[config.mk]
export PLATFORM = ihp-sg13g2
export DESIGN_NAME = chip8_sprite_engine
export DESIGN_NICKNAME = d
export VERILOG_FILES = /design/src/rtl/chip8_sprite_engine.sv
export SDC_FILE = /design/constraint.sdc
export NUM_CORES = 1
export LEC_CHECK = 0
export BUFFER_PORTS_ARGS = -buffer_cell sg13g2_buf_2
export CORE_MARGIN = 20
export CORE_UTILIZATION = 35
export CTS_CLUSTER_DIAMETER = 150
export CTS_CLUSTER_SIZE = 6
export DETAILED_ROUTE_END_ITERATION = 10
export PLACE_DENSITY_LB_ADDON = 0.08
export SLEW_MARGIN = 15
export SYNTH_ARGS = -nofsm -noshare
export SYNTH_HDL_FRONTEND = slang
export SYNTH_SLANG_ARGS = --single-unit
[constraint.sdc]
create_clock -name clk_in -period 1.6 [get_ports clk_in]
set_clock_uncertainty 0.1 [all_clocks]
set_input_delay 0.24 -clock clk_in [delete_from_list [all_inputs] [get_ports clk_in]]
set_output_delay 0.24 -clock clk_in [all_outputs]
set_load 0.1 [all_outputs]
[src/rtl/chip8_sprite_engine.sv]
// -----------------------------------------------------------------------------
// chip8_sprite_engine
//
// Multi-cycle DRW (Dxyn) blitter. Accepts one draw request per handshake,
// fetches n sprite rows from the 4 KiB memory and XORs every set sprite bit
// into the 64x32 framebuffer with a read-modify-write. The collision (VF)
// result is reported with a one-cycle done pulse and held afterwards.
//
// Build option:
//   SPRITE_WRAP_EN  defined   -> sprites wrap around both screen edges, all
//                                n rows are always fetched.
//                   undefined -> pixels past the right/bottom edge are
//                                skipped and the draw ends at the first row
//                                below the screen.
//
// Ports:
//   clk_in, rst_n_in        clock, asynchronous active-low reset
//   req_valid/req_ready     request handshake (ready only while idle)
//   req_x, req_y            raw Vx/Vy, wrapped to the screen on accept
//   req_n, req_index        row count and sprite base address (I)
//   mem_rd_en/addr/rdata    sprite memory port, 1-cycle read latency
//   fb_rd_en/we/addr        framebuffer port, address = row*64 + col
//   fb_rdata/fb_wdata       pixel read (1-cycle latency) and write data
//   done_valid              one-cycle pulse when the draw is complete
//   collision               VF, valid with done_valid, held until next done
// -----------------------------------------------------------------------------
module chip8_sprite_engine #(
    parameter int FB_W = 64,
    parameter int FB_H = 32
) (
    input  logic        clk_in,
    input  logic        rst_n_in,
    input  logic        req_valid,
    output logic        req_ready,
    input  logic [7:0]  req_x,
    input  logic [7:0]  req_y,
    input  logic [3:0]  req_n,
    input  logic [11:0] req_index,
    output logic        mem_rd_en,
    output logic [11:0] mem_addr,
    input  logic [7:0]  mem_rdata,
    output logic        fb_rd_en,
    output logic        fb_we,
    output logic [10:0] fb_addr,
    input  logic [31:0] fb_rdata,
    output logic [31:0] fb_wdata,
    output logic        done_valid,
    output logic        collision
);

    localparam int XW = $clog2(FB_W);
    localparam int YW = $clog2(FB_H);

    localparam logic [2:0] S_IDLE   = 3'd0;
    localparam logic [2:0] S_FETCH  = 3'd1;
    localparam logic [2:0] S_LATCH  = 3'd2;
    localparam logic [2:0] S_PIX    = 3'd3;
    localparam logic [2:0] S_PIX_WR = 3'd4;
    localparam logic [2:0] S_DONE   = 3'd5;

    logic [2:0]    state;
    logic [XW-1:0] x0;
    logic [YW-1:0] y0;
    logic [3:0]    n_rows;
    logic [11:0]   index;
    logic [3:0]    r;
    logic [2:0]    c;
    logic [7:0]    row_byte;
    logic          coll_flag;
    logic          coll_hold;

    logic [3:0]    r_next;
    logic          bit_set;
    logic          clipped;
    logic          row_end_clip;
    logic          draw;
    logic [10:0]   pix_addr;
    logic [2:0]    col_next_state;

`ifdef SPRITE_WRAP_EN
    // Narrow sums wrap naturally at the screen size.
    logic [XW-1:0] px_w;
    logic [YW-1:0] py_w;

    always_comb begin
        px_w         = x0 + XW'(c);
        py_w         = y0 + YW'(r);
        pix_addr     = {py_w, px_w};
        clipped      = 1'b0;
        row_end_clip = 1'b0;
    end
`else
    // 7-bit sums keep the carry so off-screen pixels can be detected.
    logic [6:0] px;
    logic [6:0] py;
    logic [6:0] py_next;

    always_comb begin
        px           = 7'(x0) + 7'(c);
        py           = 7'(y0) + 7'(r);
        py_next      = 7'(y0) + 7'(r_next);
        pix_addr     = {py[YW-1:0], px[XW-1:0]};
        clipped      = (px >= 7'(FB_W)) || (py >= 7'(FB_H));
        row_end_clip = (py_next >= 7'(FB_H));
    end
`endif

    // NOTE: every signal written in a combinational block gets a default
    // first, so no path can leave it unassigned and infer a latch.
    always_comb begin
        r_next  = r + 4'd1;
        // Sprite bit 7 is the leftmost pixel of the row.
        bit_set = row_byte[3'd7 - c];
        draw    = bit_set && !clipped;

        col_next_state = S_PIX;
        if (c == 3'd7) begin
            if (r_next == n_rows || row_end_clip)
                col_next_state = S_DONE;
            else
                col_next_state = S_FETCH;
        end
    end

    // Outputs decode the current state only, so an asynchronous reset
    // silences every strobe in the same instant.
    always_comb begin
        req_ready  = (state == S_IDLE);
        mem_rd_en  = (state == S_FETCH);
        mem_addr   = 12'h000;
        fb_rd_en   = (state == S_PIX) && draw;
        fb_we      = (state == S_PIX_WR);
        fb_addr    = 11'h000;
        fb_wdata   = 32'h0000_0000;
        done_valid = (state == S_DONE);
        collision  = (state == S_DONE) ? coll_flag : coll_hold;

        if (state == S_FETCH)
            mem_addr = index + 12'(r);
        if (fb_rd_en || fb_we)
            fb_addr = pix_addr;
        if (fb_we)
            fb_wdata = fb_rdata ^ 32'hFFFF_FFFF;
    end

    // NOTE: sequential state is assigned with non-blocking assignments so all
    // registers update together from the values seen before the edge.
    always_ff @(posedge clk_in or negedge rst_n_in) begin
        if (!rst_n_in) begin
            state     <= S_IDLE;
            x0        <= '0;
            y0        <= '0;
            n_rows    <= 4'd0;
            index     <= 12'h000;
            r         <= 4'd0;
            c         <= 3'd0;
            row_byte  <= 8'h00;
            coll_flag <= 1'b0;
            coll_hold <= 1'b0;
        end else begin
            case (state)
                S_IDLE: begin
                    if (req_valid) begin
                        x0        <= XW'(req_x % 8'(FB_W));
                        y0        <= YW'(req_y % 8'(FB_H));
                        n_rows    <= req_n;
                        index     <= req_index;
                        r         <= 4'd0;
                        c         <= 3'd0;
                        coll_flag <= 1'b0;
                        state     <= (req_n == 4'd0) ? S_DONE : S_FETCH;
                    end
                end
                S_FETCH: begin
                    state <= S_LATCH;
                end
                S_LATCH: begin
                    row_byte <= mem_rdata;
                    c        <= 3'd0;
                    state    <= S_PIX;
                end
                S_PIX: begin
                    if (draw) begin
                        state <= S_PIX_WR;
                    end else begin
                        c     <= c + 3'd1;
                        if (c == 3'd7)
                            r <= r_next;
                        state <= col_next_state;
                    end
                end
                S_PIX_WR: begin
                    if (fb_rdata == 32'hFFFF_FFFF)
                        coll_flag <= 1'b1;
                    c     <= c + 3'd1;
                    if (c == 3'd7)
                        r <= r_next;
                    state <= col_next_state;
                end
                S_DONE: begin
                    coll_hold <= coll_flag;
                    state     <= S_IDLE;
                end
                default: begin
                    state <= S_IDLE;
                end
            endcase
        end
    end

endmodule
Word-level counts from Yosys, hierarchy flattened. Cells that the tools add are included.

Output and inout port bits: 61. Input bits: 75. Register bits: 47. Logic and storage cells: 70.

Reduce and logical (&&, ||, !) cells: 15. $add $sub $neg: 7. Magnitude comparators: 4. Bitwise gates (word level): 1. Eq/ne operators: 11. Muxes and demuxes: 22.

Operators with widths (count): $eq 32x32->1 const B (1); $mux 32 (1); $not 32->32 (1); $mux 3 (7); $pmux 3 s5 (1); $add 12x4->12 (1); $add 5x4->6 (2); $ge 6x6->1 const B (2); $mux 12 (1); $mux 4 (3); $pmux 3 s4 (1); $pmux 4 s3 (1); $mux 11 (1); $eq 3x3->1 const B (3); $reduce_and 3->1 (3); $add 6x3->7 (1); $ge 7x7->1 const B (1); $eq 3x2->1 const B (2); $add 4x1->4 const B (1); $eq 4x4->1 (1); $logic_not 4->1 (1); $lt 3x4->1 const B (1); $mux 1 (4); $ne 2x2->1 const B (2); other kinds (14) (17).

Depth between registers and ports, before layout. Gate-level depths: netlist of the first run.

Word-level depth: 8. Gate-level depth with buffers: 9. Gate-level depth less buffers: 7.

Worst setup path before layout of the first run. No wires, ideal clock.

Path kind: reg-to-output. Start point: reg c[1]. End point: out fb_addr[3]. Buffers on the path: 0. Setup slack: -0.652 ns. Arrival time: 1.912 ns. Stages on the path, launching flop included: 7. Data required time: 1.260 ns. Cells stage by stage: dfrbpq_1 -> mux4_1 -> mux2_1 -> nand4_1 -> or2_1 -> and2_2 -> nor3_1.

Word-level cells in the longest chain between the ends: 8. Elaborated cells between the ends (all ways): 11. Those cells by class: add/sub: 2; order compare: 1; mux: 3; reduce/logical: 5.

Ends and longest elaborated chain: from (decl) (RTL line 67) `logic [2:0] c;`; from (signal assigned) (RTL line 186) `c <= c + 3'd1;`; from (signal assigned) (RTL line 195) `c <= c + 3'd1;`; $add 6x3->7 (RTL line 99) `px = 7'(x0) + 7'(c);`; $ge 7x7->1 (RTL line 103) `clipped = (px >= 7'(FB_W)) || (py >= 7'(FB_H));`; $logic_or 1x1->1 (RTL line 103); $logic_not 1->1 (RTL line 114) `draw = bit_set && !clipped;`; $logic_and 1x1->1 (RTL line 114); $logic_and 1x1->1 (RTL line 131) `fb_rd_en = (state == S_PIX) && draw;`; $logic_or 1x1->1 (RTL line 140) `if (fb_rd_en || fb_we)`; $mux 11 * (RTL line 140); to (decl) (RTL line 44) `output logic [10:0] fb_addr,`.

Mark *: on every way between the ends. The rest lies on a longest branch, timed or not. The select of a mux whose other input is x is not followed.

Worst setup path in the final report of the first run.
Start point: reg r[1]. End point: out mem_addr[8].

Word-level cells in the longest chain between the ends: 2.

Ends and longest elaborated chain: from (decl) (RTL line 66) `logic [3:0] r;`; from (signal assigned) (RTL line 188) `r <= r_next;`; from (signal assigned) (RTL line 197) `r <= r_next;`; $add 12x4->12 (RTL line 139) `mem_addr = index + 12'(r);`; $mux 12 (RTL line 138) `if (state == S_FETCH)`; to (decl) (RTL line 40) `output logic [11:0] mem_addr,`.

No other way between the ends.

==> metrics.yaml, run 1 <==
status:
  status: "finished, violations left"
  violations: "negative setup slack"
layout:
  finalNetCount: 617
  area_delta_synth_final_pct: 61.1
  fillers: 802
  fin_util_pct: 59.2
  postLayoutCellArea_mm2: 0.00900
  diodes: 0
  drive_gt1_share_pct: 42.9
detailed_routing:
  drc_errors: 0
  post_drt_wl_per_cell_um: 26.4
  ant_nets: 0
  wl_metal4_um: 124
  vias: 2918
  via_per_inst: 5.35
  wl_metal3_um: 6440
  wirelength_um: 14400
  metal2_length_um: 7820
  dr.pass1.iters: 4
  drt_iter0_markers: 102
sta:
  min_period_ns: 1.86
  drv_fanout: 0
  setup_viol: 20
  fin_ws_ns: -0.263
  whs_ns: 0.0826
  rsz0062_at_grt: "true"
  clock.fmax_mhz: 537
  hold_violations: 0
  tightest_slew_ns: 0.323
  max_slew_margin_pct: 87.1
  finalMaxSlewViolations: 0
  fin_crit_sh_pct: 116
global_routing:
  track_usage_pct: 6.93
  overflow: 0
  antenna_found_initial: 0
  grt_pass1_wl_um: 22000
  grt_pass1_vias: 3215
  busiest_layer: "Metal2"
  grt_max_degree: 9
  metal4_usage_pct: 0
  grtUsagemetal3_pct: 11.3
  grt_util_metal2_pct: 17.0
worst_setup_path:
  rr_worst_depth: 8
  arrival_ns: 1.52
  endpoint_kind: "output port"
  r2r_setup_slack_ns: 0.14
  crit_top_cell: "o21ai_1"
  critical_path_class: "flop to output port"
  crit_fanout: 4
  r2r-start: "c[1]$_DFFE_PN0P_"
  r2r-end: "r[1]$_DFFE_PN0P_"
  critical_path.slowest_cell: "dfrbpq_2"
  start_kind: "flop"
  path_cells: "a22oi_1 > o21ai_1 > and3_1 > o21ai_1 > buf_2 > nor3_2 > xnor2_1 > nor2_2 > buf_16"
  cp_data_required_time_ns: 1.26
  slowest_delay_ns: 0.20
logic_synthesis:
  synthTopCellsByArea: "dfrbpq_1, mux2_1, nor2_1, xnor2_1, o21ai_1"
  synth_top_area_share_pct: 41.2
  synth_area_per_cell_um2: 15.9
  syn-num-nets: 426
  synth_most_common_cell: "nor2_1"
  syn_area_mm2: 0.00559
  ys_seq_elements: 47
  yosysSeqAreaShare_pct: 41.2
  syn_inst: 351
  synthTopCellsByCount: "nor2_1, dfrbpq_1, mux2_1, xnor2_1, o21ai_1"
  yosysUniqueCellTypes: 30
  synth_ff_type: "dfrbpq_1"
  synth.yosys.warnings: 1
  yosysTopAreaCell: "dfrbpq_1"
clock_tree:
  cts.path.max_buffers: 2
  cts.sinks: 47
  cts_tree: "built"
  cts_buffers: 9
  h-tree-depth: 3
  worstSkewPairLatency_ns: 0.23
  root_buffer: "buf_4"
  clkSlewWorstSetupHoldPaths_ns: 0.05
pwr:
  pwr_density_cell_mw_per_mm2: 836
  irDropWorstVdd_v: 0.0124
  total_leakage_power_nw: 485
min_path:
  min_path_type: "input pin to asynchronous set/reset pin"
placement:
  dp_hpwl_um: 11900
  place_congestion: 0.622
  dpl_cell_area_mm2: 0.00850
  io_buffers: 130
floorplanning:
  coreArea_mm2: 0.0152
  die-area_mm2: 0.0277
  die_h_um: 166
  rows: 32
  die_x_um: 166
  n_tap_cell: 0
  start_util_pct: 36.7
  boundaryPins: 136
run:
  cap_viol_max_count: 0
## worst max-delay path, delay by kind of cell (launching register included)
kind / cells / cell delay [ns]
XOR/XNOR: 1 / 0.11
AO/OA/AOI/OAI: 3 / 0.36
buffers and inverters: 2 / 0.25
flip-flops: 1 / 0.20
AND/OR/NAND/NOR: 3 / 0.38
## layer usage
| layer | vias to the layer above | part of all wire (%) |
|---|---|---|
| Metal1 | 1616 | - |
| Metal2 | 1272 | 54 |
| Metal3 | 30 | 45 |
| Metal4 | 0 | 0.86 |
| Metal5 | - | 0 |
## worst max path at each step
stage	start	to	slack, ns
global placement	r[1]$_DFFE_PN0P_	mem_addr[10]	-0.02
global route	r[1]$_DFFE_PN0P_	mem_addr[8]	-0.40
CTS	r[1]$_DFFE_PN0P_	mem_addr[11]	-0.28
detailed placement	r[1]$_DFFE_PN0P_	mem_addr[10]	-0.05
floorplan	c[1]$_DFFE_PN0P_	fb_addr[3]	-0.17
finish	r[1]$_DFFE_PN0P_	mem_addr[8]	-0.26
## logic make-up (layout without fill, tap and decap cells)
family,count (synthesis),after routing,synth area share [%]
xor+xnor,34,34,8.83
simple gates,153,153,23.2
flops,47,47,41.2
mux,39,39,13.4
buf+inv,29,223,4.87
compound gates,49,49,8.57
## power breakdown
part	total [mW]	internal, mW	switching [mW]
Clock	0.497	0.237	0.260
Combinational	4.42	2.07	2.35
Sequential	2.61	2.31	0.301
## stage by stage
| stage | TNS, ns | cells | power [mW] | setup WS [ns] |
|---|---|---|---|---|
| finish | -4.57 | 545 | 7.53 | -0.263 |
| global route | -7.01 | 545 | 7.89 | -0.396 |
| CTS | -4.95 | 547 | 7.53 | -0.280 |
| detailed placement | -0.223 | 521 | 6.92 | -0.0514 |
| global placement | -0.0674 | 521 | 6.88 | -0.0214 |
| floorplan | -1.20 | 351 | 5.27 | -0.172 |
## timing repair
action / CTS / global route
pin swaps: 16 / 21
hold buffers: 0 / 0
endpoints found under the setup margin: 53 / 49
setup buffers: 13 / 4
cloned: 0 / 0
resized for setup: 28 / 23
hold endpoints to repair: 0 / 0
## cell type report
class / instances / area, um2 / area share, %
multi-input combinational: 275 / 3240 / 36.0
timing repair buffer: 199 / 3220 / 35.8
sequential: 47 / 2320 / 25.7
clock buffer: 13 / 160 / 1.77
inverter: 10 / 59.9 / 0.665
clock inverter: 1 / 5.44 / 0.0605
## registers in the layout, summed over array words and instances (netlist names)
register,flops
y0,5
r,4
index,12
n_rows,4
x0,6
state,3
coll_hold,1
c,3
coll_flag,1
row_byte,8
## layout by cell type, fill, tap and decap left out
cell type	n
inv_1	10
dfrbpq_1	40
and2_2	1
xor2_1	7
and3_1	2
nor4_2	1
buf_4	28
xnor2_1	27
or4_1	1
buf_1	53
a21oi_1	10
dfrbpq_2	7
nand2_2	3
nor4_1	1
nor2_2	56
nand4_1	10
nand3_1	7
nor2b_2	1
nand3b_1	2
nor2b_1	7
or2_1	4
buf_2	87
a22oi_1	9
nand2_1	19
nor3_2	5
mux4_1	2
nand2b_1	6
nor2_1	20
nor3_1	2
a21o_1	5
mux2_1	37
inv_4	1
o21ai_1	25
buf_16	35
or3_1	1
and2_1	4
buf_8	9
No activity file was read; power rests on OpenSTA's default activity.
==> run 2, diff against run 1 <==
Settings changed: CTS_BUF_LIST from default to sg13g2_buf_8, GPL_TIMING_DRIVEN from default to 0.
==> run 2 against run 1 <==
  * The flow still finishes with violations (negative setup slack)
  * Core utilization shrank 3.6 points
  * Non-clock buffer count shrank 1
  * Largest cell class unchanged
  * Total power shrank 1.1%
  * First-iteration DRC count shrank 23%
  * Setup slack gained 0.0063 ns
  * Combinational power fell by 8.1%
  * Global-route usage grew 0.38 points
  * Sequential cell count did not move
  * Largest power group unchanged
==> metrics.yaml, run 2 (synthesis gave the netlist of run 1 again) <==
placement:
  io_buffers: 130  # unchanged
  dp_hpwl_um: 11800  # was 11900 um
  place_congestion: 0.624  # was 0.622
clock_tree:
  cts_tree: "built"  # unchanged
  cts.sinks: 47  # unchanged
  cts_buffers: 9  # unchanged
  clkSlewWorstSetupHoldPaths_ns: 0.03  # was 0.05 ns
  cts.path.max_buffers: 2  # unchanged
  h-tree-depth: 3  # unchanged
  root_buffer: "buf_8"  # was buf_4
  worstSkewPairLatency_ns: 0.17  # was 0.23 ns
sta:
  clock.fmax_mhz: 539  # was 537 MHz
  setup_tns_ns: -4.05  # was -4.57 ns
  drv_fanout: 0  # unchanged
  fin_crit_sh_pct: 116  # about the same
  hold_violations: 0  # unchanged
  tightest_slew_ns: 0.338  # was 0.323 ns
  max_slew_margin_pct: 86.5  # was 87.1%
  fin_ws_ns: -0.256  # was -0.263 ns
  setup_viol: 20  # unchanged
  min_period_ns: 1.86  # about the same
  finalMaxSlewViolations: 0  # unchanged
  rsz0062_at_grt: "true"  # unchanged
floorplanning:
  coreArea_mm2: 0.0152  # unchanged
  die_h_um: 166  # unchanged
  n_tap_cell: 0  # unchanged
  boundaryPins: 136  # unchanged
  die-area_mm2: 0.0277  # unchanged
  die_x_um: 166  # unchanged
  rows: 32  # unchanged
  start_util_pct: 36.7  # unchanged
global_routing:
  overflow: 0  # unchanged
  track_usage_pct: 7.31  # was 6.93%
  antenna_found_initial: 0  # unchanged
  grt_max_degree: 9  # unchanged
  grt_pass1_vias: 3215  # unchanged
  grt_pass1_wl_um: 22800  # was 22000 um
layout:
  final_common_cell: "buf_2"  # unchanged
  layout_common_cells: "buf_2, buf_8, nor2_2"  # was buf_2, nor2_2, buf_1
  diodes: 0  # unchanged
  regMostFlops: "index"  # unchanged
  fillers: 853  # was 802
  finalNetCount: 616  # was 617
  largest_register_ffs: 12  # unchanged
  drive_gt1_share_pct: 45.0  # was 42.9%
  area_delta_synth_final_pct: 51.4  # was 61.1%
  top_regs: "index x12, row_byte x8, x0 x6"  # unchanged
worst_setup_path:
  critical_path_class: "flop to output port"  # unchanged
  start_kind: "flop"  # unchanged
  crit_fanout: 8  # was 4
  endpoint_kind: "output port"  # unchanged
  cp_data_required_time_ns: 1.26  # about the same
  arrival_ns: 1.52  # about the same
pwr:
  p_total_mw: 7.44  # was 7.53 mW
  p_comb_share_pct: 54.6  # was 58.8%
  pwr-share-clk_pct: 9.9  # was 6.6%
  irDropWorstVdd_v: 0.0168  # was 0.0124 V
  seqPwrFrac_pct: 35.5  # was 34.6%
  total_leakage_power_nw: 499  # was 485 nW
  p_int_mw: 4.50  # was 4.61 mW
  switchingPower_mw: 2.94  # was 2.91 mW
  pwr_density_cell_mw_per_mm2: 879  # was 836 mW/mm2
  p_sw_share_pct: 39.5  # was 38.7%
status:
  violations: "negative setup slack"  # unchanged
  status: "finished, violations left"  # unchanged
detailed_routing:
  drt_iter0_markers: 79  # was 102
  post_drt_wl_per_cell_um: 27.6  # was 26.4 um
  drc_errors: 0  # unchanged
  dr.pass1.iters: 4  # unchanged
  wirelength_um: 15000  # was 14400 um
  ant_nets: 0  # unchanged
  via_per_inst: 5.57  # was 5.35
  vias: 3037  # was 2918
run:
  cap_viol_max_count: 0  # unchanged
min_path:
  min_path_type: "input pin to flop"  # was input pin to asynchronous set/reset pin
[run 2: repair_timing]
item / 4_1_cts / 5_1_grt
hold buffers: 0 / 0
resized for setup: 127 / 21
setup buffers: 14 / 12
pin swaps: 17 / 8
endpoints found under the setup margin: 69 / 63
[run 2: critical path, stage by stage, from the launching register on]
cell,delay [ns]
dfrbpq_2,0.20
buf_8,0.08
mux4_1,0.19
mux2_1,0.11
nand4_1,0.15
or2_1,0.15
and2_2,0.10
buf_8,0.08
buf_16,0.08
nor2_2,0.08
buf_8,0.12
[run 2: path summary, 6_finish.rpt]
| kind | depth (start not counted) | from | end | slack, ns |
|---|---|---|---|---|
| max | 10 | c[1]$_DFFE_PN0P_ | fb_addr[0] | -0.26 |
| max reg2reg | 8 | c[1]$_DFFE_PN0P_ | r[2]$_DFFE_PN0P_ | 0.10 |
| min in group asynchronous | 2 | rst_n_in | y0[3]$_DFFE_PN0P_ | 0.36 |
| max in group asynchronous | 4 | rst_n_in | row_byte[0]$_DFFE_PN0P_ | 0.46 |
| min reg2reg | 1 | row_byte[2]$_DFFE_PN0P_ | row_byte[2]$_DFFE_PN0P_ | 0.22 |
| min | 2 | mem_rdata[1] | row_byte[1]$_DFFE_PN0P_ | 0.16 |
[run 2: final cells by class]
cell class              instances  area [um2]  share of cell area (%)
multi-input cells             275        3240                    38.3
repair buffers                179        2360                    27.9
flip-flops and latches         47        2320                    27.4
plain buffers                  19         241                    2.85
clock buffers                   9         212                    2.51
inverters                      10        54.4                   0.643
clock inverters                 6        32.7                   0.386
[run 2: metal layers]
metal / share of wire [%] / wire (um) / GRT usage, %
Metal5: 0.18 / 27 / 0
Metal2: 53 / 7970 / 18.1
Metal3: 45 / 6700 / 11.9
Metal4: 2.2 / 336 / 0
[run 2: metrics by stage]
stage,hold slack [ns],instances,utilization [%],worst slack (ns),area [um2]
CTS,0.141,534,54.7,-0.313,8310
floorplan,0.193,351,-,-0.172,5770
detailed placement,0.210,505,46.8,-0.644,7130
finish,0.156,545,55.6,-0.256,8460
global route,0.137,545,55.6,-0.382,8460
global placement,0.205,481,45.7,-0.261,6950
[run 2: power by group through the flow]
stage,clock network (mW),logic [mW],registers (mW)
2_1_floorplan,0,2.71,2.56
3_3_place_gp,0,3.29,2.64
3_5_place_dp,0,3.37,2.65
4_1_cts,0.763,3.98,2.63
5_1_grt,0.808,4.32,2.70
6_report,0.737,4.06,2.64
==> run 3, diff against run 2 <==
Settings changed: GPL_ROUTABILITY_DRIVEN from default to 1, SKIP_LAST_GASP from default to 1.
==> run 3 against run 2 <==
  * The run still ends with negative setup slack unresolved
  * Setup slack improved by 0.0062 ns
  * Global-route usage barely moved
  * Combinational power barely moved
  * Non-clock buffer count did not move
  * Hold slack got worse by 0.0012 ns
  * Sequential cell count did not move
  * Critical path depth did not move
  * Routed wire length rose by 0.11%
  * Count of clock-buffer cells in the layout did not move
  * Clock power barely moved
  * Critical path type unchanged
==> metrics.yaml, run 3 (synthesis gave the netlist of run 1 again) <==
floorplanning:
  die_x_um: 166  # unchanged
  boundaryPins: 136  # unchanged
  start_util_pct: 36.7  # unchanged
  die-area_mm2: 0.0277  # unchanged
  die_h_um: 166  # unchanged
  n_tap_cell: 0  # unchanged
  coreArea_mm2: 0.0152  # unchanged
  rows: 32  # unchanged
worst_setup_path:
  r2r-start: "c[1]$_DFFE_PN0P_"  # unchanged
  r2r_setup_slack_ns: 0.10  # about the same
  r2r-end: "r[2]$_DFFE_PN0P_"  # unchanged
  crit_fanout: 8  # unchanged
  start_kind: "flop"  # unchanged
  endpoint_kind: "output port"  # unchanged
  rr_worst_depth: 8  # unchanged
  critical_path_class: "flop to output port"  # unchanged
  cp_data_required_time_ns: 1.26  # about the same
  arrival_ns: 1.51  # was 1.52 ns
detailed_routing:
  dr.pass1.iters: 4  # unchanged
  ant_nets: 0  # unchanged
  wl_metal3_um: 6740  # was 6700 um
  drc_errors: 0  # unchanged
  via_per_inst: 5.55  # was 5.57
  vias: 3025  # was 3037
  metal2_length_um: 8030  # was 7970 um
  wirelength_um: 15100  # was 15000 um
  dr.max_layer_used: "Metal4"  # was Metal5
  post_drt_wl_per_cell_um: 27.6  # about the same
  drt_iter0_markers: 105  # was 79
  wl_metal4_um: 289  # was 336 um
clock_tree:
  h-tree-depth: 3  # unchanged
  clkSlewWorstSetupHoldPaths_ns: 0.03  # about the same
  cts.path.max_buffers: 2  # unchanged
  worstSkewPairLatency_ns: 0.17  # about the same
  cts.sinks: 47  # unchanged
  cts_tree: "built"  # unchanged
  cts_buffers: 9  # unchanged
  root_buffer: "buf_8"  # unchanged
  cts_hold_buf: 0  # unchanged
layout:
  top_regs: "index x12, row_byte x8, x0 x6"  # unchanged
  layout_common_cells: "buf_2, buf_8, nor2_2"  # unchanged
  drive_gt1_share_pct: 45.1  # was 45.0%
  largest_register_ffs: 12  # unchanged
  finalNetCount: 616  # unchanged
  final_common_cell: "buf_2"  # unchanged
  regMostFlops: "index"  # unchanged
  area_delta_synth_final_pct: 51.4  # about the same
  fin_util_pct: 55.6  # about the same
  diodes: 0  # unchanged
min_path:
  hp-start: "mem_rdata[1]"  # unchanged
  hold_end: "row_byte[1]$_DFFE_PN0P_"  # unchanged
  min_path_type: "input pin to flop"  # unchanged
  whs_path_depth: 2  # unchanged
sta:
  max_slew_margin_pct: 86.5  # unchanged
  tightest_slew_ns: 0.338  # unchanged
  hold_violations: 0  # unchanged
  fin_crit_sh_pct: 116  # about the same
  min_period_ns: 1.85  # was 1.86 ns
  whs_ns: 0.155  # was 0.156 ns
  clock.fmax_mhz: 540  # was 539 MHz
  finalMaxSlewViolations: 0  # unchanged
  setup_viol: 20  # unchanged
  fin_ws_ns: -0.250  # was -0.256 ns
  drv_fanout: 0  # unchanged
  rsz0062_at_grt: "true"  # unchanged
placement:
  io_buffers: 130  # unchanged
  place_congestion: 0.624  # unchanged
  dp_hpwl_um: 11800  # unchanged
global_routing:
  track_usage_pct: 7.31  # about the same
  grt_pass1_vias: 3215  # unchanged
  grt_max_degree: 9  # unchanged
  overflow: 0  # unchanged
  antenna_found_initial: 0  # unchanged
  grt_pass1_wl_um: 22800  # about the same
pwr:
  total_leakage_power_nw: 499  # about the same
  irDropWorstVdd_v: 0.0167  # was 0.0168 V
  pwr_density_cell_mw_per_mm2: 880  # was 879 mW/mm2
status:
  violations: "negative setup slack"  # unchanged
  status: "finished, violations left"  # unchanged
run:
  cap_viol_max_count: 0  # unchanged
[run 3: cell count changes in the layout (fill, tap and decap cells not counted)]
cell	before	now
buf_2	95	97
buf_4	10	9
buf_1	38	37
[run 3: power by group]
part,internal [mW],switching [mW],total [mW]
logic,1.76,2.30,4.06
clock network,0.425,0.314,0.739
registers,2.32,0.322,2.64
[run 3: through the flow]
step	cell area [um2]	instances	total power [mW]	worst slack, ns	TNS (ns)
after floorplan	5770	351	5.27	-0.172	-1.20
after global placement	6950	481	5.93	-0.261	-3.18
after detailed placement	7130	505	6.02	-0.644	-8.98
after CTS	8310	534	7.37	-0.313	-4.52
after global routing	8460	545	7.83	-0.382	-6.39
final	8460	545	7.44	-0.250	-4.13
[run 3: cell type report]
cell class | instances | area, um2
timing repair buffer | 179 | 2360
buffer | 19 | 241
clock buffer | 9 | 212
fill | 854 | 6750
multi-input combinational | 275 | 3240
clock inverter | 6 | 32.7
inverter | 10 | 54.4
sequential | 47 | 2320
[run 3: how the worst max path moves through the flow]
| stage | start | to | slack, ns | cells past startpoint |
|---|---|---|---|---|
| 3_3_place_gp | y0[2]$_DFFE_PN0P_ | fb_addr[0] | -0.26 | 9 |
| 6_report | c[1]$_DFFE_PN0P_ | fb_addr[7] | -0.25 | 10 |
| 2_1_floorplan | c[1]$_DFFE_PN0P_ | fb_addr[3] | -0.17 | 8 |
| 3_5_place_dp | c[2]$_DFFE_PN0P_ | fb_addr[7] | -0.64 | 12 |
| 4_1_cts | c[1]$_DFFE_PN0P_ | fb_addr[7] | -0.31 | 10 |
| 5_1_grt | c[2]$_DFFE_PN0P_ | fb_addr[7] | -0.38 | 12 |
[run 3: worst max-delay path, cell delays in order (launching register included)]
cell and delay (ns):
dfrbpq_2 0.20, buf_8 0.08, mux4_1 0.19, mux2_1 0.12
nand4_1 0.15, or2_1 0.15, and2_2 0.10, buf_8 0.08
buf_16 0.08, nor2_2 0.07, buf_8 0.12
[run 3: timing repair]
action / CTS / global route
endpoints found under the hold margin: 0 / 0
pin swaps: 17 / 8
setup buffers: 14 / 12
setup endpoints to repair: 69 / 63
resized for setup: 125 / 23
[run 3: routing by layer]
metal	GRT usage (%)	up-vias
Metal2	18.1	1361
Metal3	11.9	43
Metal1	-	1621
Metal4	0	0
Metal5	0	-
